## config.mk

```make
export PLATFORM = asap7
export DESIGN_NAME = hack_clock_gen
export DESIGN_NICKNAME = d
export VERILOG_FILES = /design/src/rtl/hack_clock_pkg.sv /design/src/rtl/hack_clock_gen.sv
export SDC_FILE = /design/constraint.sdc
export NUM_CORES = 1
export LEC_CHECK = 0
export ABC_CLOCK_PERIOD_IN_PS = 330
export BUFFER_PORTS_ARGS = -buffer_cell BUFx2_ASAP7_75t_R
export CAP_MARGIN = 40
export CORE_MARGIN = 1
export CORE_UTILIZATION = 40
export CORNER = BC
export DETAILED_ROUTE_END_ITERATION = 10
export PLACE_DENSITY_LB_ADDON = 0.2
export RECOVER_POWER = 25
export SLEW_MARGIN = 30
export SYNTH_ARGS = -nofsm -noshare
export SYNTH_HDL_FRONTEND = slang
export SYNTH_SLANG_ARGS = --single-unit
```

## constraint.sdc

```tcl
# times in ps, capacitances in fF
create_clock -name clk -period 330 [get_ports clk]
set_clock_uncertainty 5 [all_clocks]
set_input_delay 66 -clock clk [delete_from_list [all_inputs] [get_ports clk]]
set_output_delay 66 -clock clk [all_outputs]
set_load 0.5 [all_outputs]
```

## src/rtl/hack_clock_pkg.sv

```systemverilog
// Shared types, defaults and the half-period clamp for the Hack clock generator.
package hack_clock_pkg;

  typedef enum logic [1:0] {
    RUN    = 2'd0,
    PAUSED = 2'd1,
    STEP   = 2'd2
  } state_t;

  localparam int CNT_W_DEF        = 7;
  localparam int DEFAULT_HALF_DEF = 35;
  localparam int RISE_LEAD_DEF    = 2;

  // A phase must be long enough for the early-warning lead plus the toggle itself.
  function automatic int clamp_half(input int x, input int lead);
    return (x < lead + 2) ? lead + 2 : x;
  endfunction

endpackage

```

## src/rtl/hack_clock_gen.sv

```systemverilog
// Runtime-programmable Hack CPU clock divider with run/pause/single-step control.
// Optional rising-edge cycle counter enabled by defining HACK_CLOCK_CYCLE_COUNT_EN.
module hack_clock_gen
  import hack_clock_pkg::*;
#(
  parameter int CNT_W         = CNT_W_DEF,
  parameter int DEFAULT_HALF  = DEFAULT_HALF_DEF,
  parameter int RISE_LEAD     = RISE_LEAD_DEF,
  parameter int START_RUNNING = 1
) (
  input  logic             clk,
  input  logic             reset,
  input  logic [CNT_W-1:0] half_period,
  input  logic             run_en,
  input  logic             step,
  output logic             hack_clk,
  output logic             strobe,
  output logic             going_to_rise,
  output logic             paused,
  output logic [31:0]      hack_cycles
);

  localparam logic [CNT_W-1:0] HP_RESET    = CNT_W'(clamp_half(DEFAULT_HALF, RISE_LEAD));
  localparam logic [CNT_W-1:0] ONE         = CNT_W'(1);
  localparam logic [CNT_W-1:0] LEAD_OFS    = CNT_W'(RISE_LEAD + 1);
  localparam state_t           STATE_RESET = (START_RUNNING != 0) ? RUN : PAUSED;

  state_t           state_reg, state_next;
  logic [CNT_W-1:0] cnt_reg, cnt_next;
  logic [CNT_W-1:0] hp_active_reg, hp_next;
  logic             hack_clk_reg, hack_clk_next;
  logic             strobe_reg, strobe_next;
  logic [CNT_W-1:0] hp_clamped;
  logic             is_term;

  assign hp_clamped = CNT_W'(clamp_half(int'(32'(half_period)), RISE_LEAD));
  assign is_term    = (cnt_reg == hp_active_reg - ONE);

  always_ff @(posedge clk or posedge reset) begin
    if (reset) begin
      state_reg     <= STATE_RESET;
      cnt_reg       <= '0;
      hp_active_reg <= HP_RESET;
      hack_clk_reg  <= 1'b0;
      strobe_reg    <= 1'b0;
    end else begin
      state_reg     <= state_next;
      cnt_reg       <= cnt_next;
      hp_active_reg <= hp_next;
      hack_clk_reg  <= hack_clk_next;
      strobe_reg    <= strobe_next;
    end
  end

  always_comb begin
    state_next    = state_reg;
    cnt_next      = cnt_reg;
    hp_next       = hp_active_reg;
    hack_clk_next = hack_clk_reg;
    strobe_next   = 1'b0;
    case (state_reg)
      PAUSED: begin
        // run_en takes priority over step when both are presented.
        if (run_en) begin
          state_next = RUN;
          cnt_next   = '0;
          hp_next    = hp_clamped;
        end else if (step) begin
          state_next = STEP;
          cnt_next   = '0;
          hp_next    = hp_clamped;
        end
      end
      RUN, STEP: begin
        if (is_term) begin
          cnt_next      = '0;
          hack_clk_next = ~hack_clk_reg;
          strobe_next   = 1'b1;
          hp_next       = hp_clamped;
          // Pausing only at a falling toggle keeps hack_clk parked low.
          if (hack_clk_reg && (state_reg == STEP || !run_en)) begin
            state_next = PAUSED;
          end
        end else begin
          cnt_next = cnt_reg + ONE;
        end
      end
      default: begin
        state_next = PAUSED;
        cnt_next   = '0;
      end
    endcase
  end

  assign hack_clk      = hack_clk_reg;
  assign strobe        = strobe_reg;
  assign paused        = (state_reg == PAUSED);
  assign going_to_rise = (state_reg != PAUSED) && !hack_clk_reg &&
                         (cnt_reg == hp_active_reg - LEAD_OFS);

`ifdef HACK_CLOCK_CYCLE_COUNT_EN
  logic [31:0] cycles_reg;
  logic        rise_toggle;

  assign rise_toggle = (state_reg == RUN || state_reg == STEP) && is_term && !hack_clk_reg;

  always_ff @(posedge clk or posedge reset) begin
    if (reset) begin
      cycles_reg <= '0;
    end else if (rise_toggle) begin
      cycles_reg <= cycles_reg + 32'd1;
    end
  end

  assign hack_cycles = cycles_reg;
`else
  assign hack_cycles = '0;
`endif

endmodule

```

==> results.tsv, run 1 <==
metric	value	unit
syn_area_per_cell	0.126	um2
vias	1367	
Layout Nets	210	
CTS tree	done	
YS warnings	1	
final hold vios	0	
pin count of the biggest net entering global routing	19	
finished layout cell area	23.6	um2
fin crit period	301	ps
hold_buf cts	0	
GRT overflow	0	
worst-path fanout max	8	
share of cells above drive strength 1	0.273	
synthesized cell area	21.6	um2
Worst slew margin	0.622	
Die W	9.34	um
PostCTS Resize Cnt	0	
CTS Buffer Depth	2	
Static Leak	11.3	nW
Worst-Margin Slew	121	ps
vias per cell	5.47	
Worst Setup End Kind	primary output	
Die ar.	87.3	um2
maximum clock frequency	3.33	GHz
setup tns final	0	ps
first-pass iteration count of the detailed router	3	
Core ar.	51.2	um2
first-pass GRT wire length	633	um
WP data arrival	230	ps
total track usage	0.0563	
commonest non-fill, non-tap cell in the layout	TIELOx1	
WS Path Type	reg -> out	
register area share after synthesis	0.316	
routability cong.	0.522	
most frequent cells in the layout	TIELOx1 (32), DFFASRHQNx1 (18), TIEHIx1 (18)	
post-DR wirelength/cell	1.54	um
vias in the first global route	1390	
WL final	384	um
cell count after synthesis	171	
area grow syn2layout	9.26	%
Worst Setup Start Kind	flop	
post-route ant nets	0	
Die Height	9.34	um
clock-pin transition on the worst setup and hold timing paths	23	ps
Setup Buffers After CTS	0	
worst skew pair latency	34	ps
initial core utilization	0.421	
Yosys cell types	33	
Cell Area, Placed	23.2	um2
Pins Over Slew Limit	0	
root buf cell	BUFx2	
CP required	259	ps
row cnt	26	
Post-DP HPWL	313	um
DR DRC count	0	
power per standard cell area	25100	nW/um2
TritonCTS sink count	18	
flops & latches, synth	18	
H-tree levels	1	
unrepaired setup endpoints after global routing	false	
Setup Viol. Count Final	0	
Tcrit/Tclk final	0.911	
Max VDD drop	4190	uV
Hold/Removal Path Class	reg -> reg	
max-cap viol count	0	
CTS buffer count	3	
status	finished, final reports clean	
# port buffers	14	
initial drt markers	27	
Top Ports	47	
antenna cells	0	
per-layer routing:
layer  track usage  vias to the layer above  routed length, um  share of wire
M7               0                        -                  0              0
M6               0                        0                  0              0
M5          0.0245                        0                 28          0.073
M4          0.0230                       35                 26          0.068
M3           0.113                       64                187           0.49
M2           0.114                      733                143           0.37
M1               -                      535                  -              -
cells by family after synthesis:
logic type | Yosys count | synth area share
buffers and inverters | 57 | 0.178
XOR/XNOR | 16 | 0.121
flip-flops | 18 | 0.316
other | 2 | 0.00406
AO/OA/AOI/OAI | 32 | 0.175
AND/OR/NAND/NOR | 46 | 0.206
worst max-delay path, cell delays in order, from the launching register on:
cell         delay (ps)
DFFASRHQNx1          66
OA21x2               26
AND2x2               20
XNOR2x2              26
OAI21x1               8
AO21x1               16
AND4x1               20
BUFx2                13
through the flow:
| stage | setup slack, ps | cells | util | hold WS, ps | power [mW] |
|---|---|---|---|---|---|
| after CTS | 28.6 | 250 | 0.460 | 37.6 | 0.592 |
| after global routing | 21.6 | 250 | 0.460 | 37.9 | 0.611 |
| after detailed placement | 69.8 | 246 | 0.453 | 37.6 | 0.539 |
| after global placement | 73.3 | 246 | 0.453 | 37.6 | 0.534 |
| after floorplan | 99.6 | 219 | - | 35.4 | 0.530 |
| final | 29.3 | 250 | 0.460 | 37.7 | 0.591 |
worst paths after layout:
kind,to,depth (start not counted),startpoint,slack [ps]
max,going_to_rise,7,hp_active_reg[1],29
min,hack_clk,1,hack_clk,38
max reg2reg,cnt_reg[6],6,state_reg[0],83
min reg2reg,hack_clk,1,hack_clk,38
max in group asynchronous,hp_active_reg[0],2,reset,221
min in group asynchronous,strobe,2,reset,52
area by class of cell:
type                            instances  area (um2)
Sequential cell                        18        6.82
Fill cell                             294        27.6
Multi-Input combinational cell         94        10.8
Timing Repair Buffer                   14        1.02
Tap cell                               52        1.52
Tie cell                               50        2.19
Clock buffer                            4       0.394
Inverter                               18       0.802
cell usage after synthesis, drive strengths merged:
library cell  count  area, um2
BUF              39       3.03
DFFASRHQN        18       6.82
INV              18      0.802
NAND2            14       1.22
XNOR2            10       1.65
AO21              9      0.787
OR3               7      0.612
XOR2              6      0.962
AND2              5      0.437
AND3              5      0.437
OA21              5      0.510
OA22              5      0.729
AND4              4      0.437
OAI21             4      0.467
OR4               4      0.408
AO32              2      0.233
NAND3             2      0.321
NOR2              2      0.233
OA211             2      0.233
OAI22             2      0.292
OR5               2      0.233
AO211             1      0.233
AOI211            1      0.175
AOI21             1      0.117
OR2               1     0.0875
TIEHI             1     0.0437
TIELO             1     0.0437
where the power goes:
part | total [mW] | switching, mW | internal (mW)
Clock | 0.0528 | 0.0268 | 0.0260
Sequential | 0.200 | 0.0662 | 0.133
Combinational | 0.338 | 0.137 | 0.202
Power figures use the tool's default switching activity.
==> inputs of run 2 (changes only) <==
==> constraint.sdc (replaced) <==
# times in ps, capacitances in fF
create_clock -name clk -period 330 [get_ports clk]
set_clock_uncertainty 5 [all_clocks]
set_input_delay 33 -clock clk [delete_from_list [all_inputs] [get_ports clk]]
set_output_delay 33 -clock clk [all_outputs]
set_load 0.5 [all_outputs]
==> run 2 against run 1 <==
  * Die area is the same
  * First-iteration DRC count up 96%
  * Final area did not move
  * Largest power group unchanged
  * Count of clock-buffer cells in the layout unchanged
  * Sequential share of layout area did not move
  * Worst hold slack lost 31 ps
  * Cell count unchanged
  * Maximum frequency increased by 12%
  * Power up 0.31%
  * Via count is 2.1% higher
  * Utilization unchanged
  * Critical path depth unchanged
==> results.tsv, run 2 (synthesized netlist as in run 1, its figures left out) <==
metric	value	unit	change
M2 Routed Length	141	um	was 143 um
Core ar.	51.2	um2	unchanged
initial core utilization	0.421		unchanged
Die Height	9.34	um	unchanged
Power Total	0.592	mW	was 0.591 mW
Die ar.	87.3	um2	unchanged
most frequent cells in the layout	TIELOx1 (32), DFFASRHQNx1 (18), TIEHIx1 (18)		unchanged
H-tree levels	1		unchanged
hold_buf cts	0		unchanged
maximum clock frequency	3.72	GHz	was 3.33 GHz
crit path max-delay cell type	DFFASRHQNx1		unchanged
vias per cell	5.58		was 5.47
Hold/Removal Path Class	in -> reg		was reg -> reg
WS Path Type	reg -> out		unchanged
Max VDD drop	4290	uV	was 4190 uV
Worst Setup Start Kind	flop		unchanged
DR DRC count	0		unchanged
setup tns final	0	ps	unchanged
M4 wire len	27	um	was 26 um
Setup Viol. Count Final	0		unchanged
Die W	9.34	um	unchanged
Pins Over Slew Limit	0		unchanged
root buf cell	BUFx2		unchanged
first-pass iteration count of the detailed router	2		was 3
PostCTS Resize Cnt	0		unchanged
share of cells above drive strength 1	0.273		unchanged
Top Ports	47		unchanged
total track usage	0.0585		was 0.0563
status	finished, final reports clean		unchanged
commonest non-fill, non-tap cell in the layout	TIELOx1		unchanged
Tcrit/Tclk final	0.815		was 0.911
first-pass GRT wire length	653	um	was 633 um
CP max stage delay	67	ps	was 66 ps
CTS buffer count	3		unchanged
TritonCTS sink count	18		unchanged
worst path buffer plus inverter count	1		unchanged
Layout Nets	210		unchanged
unrepaired setup endpoints after global routing	false		unchanged
Worst slew margin	0.613		was 0.622
worst skew pair latency	34	ps	about the same
power per standard cell area	25100	nW/um2	about the same
row cnt	26		unchanged
initial drt markers	53		was 27
area grow syn2layout	9.26	%	unchanged
critical-path cell list	OA21x2 -> AND2x2 -> XNOR2x2 -> OAI21x1 -> AO21x1 -> AND4x1 -> BUFx2		unchanged
antenna cells	0		unchanged
Filler cells	281		was 294
Worst-Margin Slew	124	ps	was 121 ps
Worst Setup End Kind	primary output		unchanged
WL final	402	um	was 384 um
Static Leak	11.3	nW	unchanged
vias	1396		was 1,367
CP required	292	ps	was 259 ps
fin crit period	269	ps	was 301 ps
M3 Wirelength	199	um	was 187 um
max-cap viol count	0		unchanged
post-route ant nets	0		unchanged
GRT overflow	0		unchanged
pin count of the biggest net entering global routing	19		unchanged
CTS tree	done		unchanged
Post-DP HPWL	327	um	was 313 um
CP top delay family	flip-flops		unchanged
clock-pin transition on the worst setup and hold timing paths	25	ps	was 23 ps
worst-path fanout max	8		unchanged
post-DR wirelength/cell	1.61	um	was 1.54 um
final hold vios	0		unchanged
uppermost layer routed	M5		unchanged
Setup Buffers After CTS	0		unchanged
WP data arrival	231	ps	was 230 ps
CTS Buffer Depth	2		unchanged
routability cong.	0.518		was 0.522
vias in the first global route	1409		was 1,390
# port buffers	14		unchanged
run 2: cell counts in the layout (fill, tap and decap cells not counted):
No cell type changed its count.
run 2: path summary, 6_finish.rpt:
path / from / end / slack, ps / cells past startpoint
setup reg to reg: state_reg[0] / cnt_reg[6] / 86 / 6
hold / removal: half_period[3] / hp_active_reg[3] / 7 / 2
max in group asynchronous: reset / hp_active_reg[1] / 252 / 2
hold reg to reg: hack_clk / hack_clk / 37 / 1
setup / recovery: hp_active_reg[1] / going_to_rise / 61 / 7
min in group asynchronous: reset / strobe / 19 / 2
run 2: metrics by stage:
stage | util | std cells | cell area, um2 | hold slack, ps | worst slack (ps)
3_5_place_dp | 0.453 | 246 | 23.2 | 37.6 | 88.3
5_1_grt | 0.460 | 250 | 23.6 | 4.77 | 53.4
2_1_floorplan | - | 219 | 23.7 | 32.0 | 102
3_3_place_gp | 0.453 | 246 | 23.2 | 38.1 | 89.2
4_1_cts | 0.460 | 250 | 23.6 | 5.83 | 60.2
6_report | 0.460 | 250 | 23.6 | 6.74 | 61.2
run 2: power by group:
part	internal (mW)	switching [mW]
sequential	0.133	0.0672
clock	0.0259	0.0270
combinational	0.202	0.137
total	0.361	0.231
run 2: layout make-up:
cell class,instances,area (um2),area share
Timing Repair Buffer,14,1.02,0.0433
Multi-Input combinational cell,94,10.8,0.459
Sequential cell,18,6.82,0.290
Clock buffer,4,0.394,0.0167
Tap cell,52,1.52,0.0644
Inverter,18,0.802,0.0340
Tie cell,50,2.19,0.0928
run 2: routing by layer:
layer / vias to the layer above / GRT usage
M1: 536 / -
M2: 754 / 0.115
M3: 70 / 0.120
M4: 36 / 0.0192
M5: 0 / 0.0313
M6: 0 / 0
M7: - / 0
==> inputs of run 3 (changes only) <==
Settings changed: ABC_CLOCK_PERIOD_IN_PS 330 to 240.
Clock period 330 ps to 240 ps, I/O delays scaled along.
==> run 3 against run 2 <==
  * The run now ends with negative setup slack unresolved
  * Die area stayed put
  * Via count is 8.2% higher
  * Global-route usage is 0.17 points higher
  * Critical path type unchanged
  * Largest cell class unchanged
==> results.tsv, run 3 (synthesized netlist as in run 1, its figures left out) <==
metric	value	unit	change
Layout Nets	231		was 210
total track usage	0.0601		was 0.0585
share of cells above drive strength 1	0.342		was 0.273
M2 Routed Length	152	um	was 141 um
worst-path fanout max	4		was 8
CTS buffer count	3		unchanged
Cell Area, Placed	23.7	um2	was 23.2 um2
Die W	9.34	um	unchanged
DR DRC count	0		unchanged
max-cap viol count	0		unchanged
# placed instances	252		was 246
failing checks	negative setup slack		
Power Total	0.877	mW	was 0.592 mW
pin count of the biggest net entering global routing	19		unchanged
row cnt	26		unchanged
vias	1511		was 1,396
power per standard cell area	34600	nW/um2	was 25,100 nW/um2
worst skew pair latency	34	ps	about the same
first-pass GRT wire length	677	um	was 653 um
uppermost layer routed	M5		unchanged
hold_ws	4.30	ps	was 6.74 ps
Worst-Margin Slew	121	ps	was 124 ps
CTS Buffer Depth	2		unchanged
WL final	415	um	was 402 um
fin crit period	241	ps	
TritonCTS sink count	18		unchanged
slack of the critical path	-1.21	ps	was 61.2 ps
Die ar.	87.3	um2	unchanged
maximum clock frequency	4.15	GHz	
WS Path Type	reg -> out		unchanged
WP data arrival	212	ps	was 231 ps
antenna cells	0		unchanged
initial drt markers	23		was 53
post-DR wirelength/cell	1.53	um	was 1.61 um
H-tree levels	1		unchanged
# port buffers	14		unchanged
Worst Setup End Kind	primary output		unchanged
CTS tree	done		unchanged
setup tns final	-1.21	ps	was 0 ps
final hold vios	0		unchanged
R2R setup slack	4	ps	was 86 ps
Top Ports	47		unchanged
final core occ	0.496		was 0.460
Max VDD drop	5780	uV	was 4290 uV
Hold/Removal Path Class	in -> reg		unchanged
root buf cell	BUFx2		unchanged
vias in the first global route	1541		was 1,409
vias per cell	5.58		about the same
status	finished with violations		was finished, final reports clean
Setup Viol. Count Final	1		was 0
Static Leak	12.9	nW	was 11.3 nW
commonest non-fill, non-tap cell in the layout	TIELOx1		unchanged
post-route ant nets	0		unchanged
finished layout cell area	25.4	um2	was 23.6 um2
M3 Wirelength	201	um	was 199 um
Post-DP HPWL	317	um	was 327 um
Pins Over Slew Limit	0		unchanged
clock-pin transition on the worst setup and hold timing paths	25	ps	about the same
Die Height	9.34	um	unchanged
area grow syn2layout	17.6	%	was 9.26%
Cell Count, Final, Fillers Out	271		was 250
CP required	211	ps	was 292 ps
first-pass iteration count of the detailed router	2		unchanged
initial core utilization	0.421		unchanged
Worst Setup Start Kind	flop		unchanged
Worst slew margin	0.621		was 0.613
Core ar.	51.2	um2	unchanged
routability cong.	0.520		was 0.518
unrepaired setup endpoints after global routing	true		was false
M4 wire len	26	um	was 27 um
most frequent cells in the layout	TIELOx1 (32), BUFx2 (23), DFFASRHQNx1 (18), TIEHIx1 (18), INVx1 (17)		was TIELOx1 (32), DFFASRHQNx1 (18), TIEHIx1 (18)
Tcrit/Tclk final	1.01		
GRT overflow	0		unchanged
DP Worst Slack	8.92	ps	was 88.3 ps
-- run 3: cell types whose count changed in the layout (fill, tap and decap cells not counted) --
cell / before / now
AND2x4: 0 / 1
BUFx3: 0 / 15
AND2x2: 5 / 4
BUFx2: 17 / 23
-- run 3: final timing paths --
kind	startpoint	endpoint	cells past startpoint
setup / recovery	hp_active_reg[1]	going_to_rise	8
hold / removal	run_en	state_reg[1]	3
setup reg to reg	hp_active_reg[0]	hp_active_reg[4]	7
hold reg to reg	hack_clk	hack_clk	1
max in group asynchronous	reset	hp_active_reg[5]	2
min in group asynchronous	reset	strobe	2
-- run 3: final cells by class --
class	instances	area, um2
inverter	18	0.802
tap	52	1.52
multi-input combinational	94	10.9
tie	50	2.19
timing repair buffer	35	2.77
sequential	18	6.82
clock buffer	4	0.394
fill	305	25.8
-- run 3: report_power, final --
group / total [mW] / internal [mW] / switching, mW
registers: 0.256 / 0.183 / 0.0723
logic: 0.548 / 0.324 / 0.225
clock network: 0.0730 / 0.0357 / 0.0373
-- run 3: worst max-delay path, stage by stage (launching register included) --
cell	delay (ps)
DFFASRHQNx1	46
BUFx3	16
OA21x2	17
AND2x4	16
XNOR2x2	25
OAI21x1	9
AO21x1	15
AND4x1	21
BUFx3	13
-- run 3: per-layer routing --
layer  vias up  global-route usage
M1         580                   -
M2         817               0.118
M3          79               0.123
M4          35              0.0178
M5           0              0.0343
M6           0                   0
M7           -                   0
-- run 3: timing repair --
action	in CTS	in global routing
setup endpoints to repair	1	7
endpoints found under the hold margin	7	0
hold buffers	7	0
pin swaps	2	4
resized for setup	2	0
setup buffers	8	1
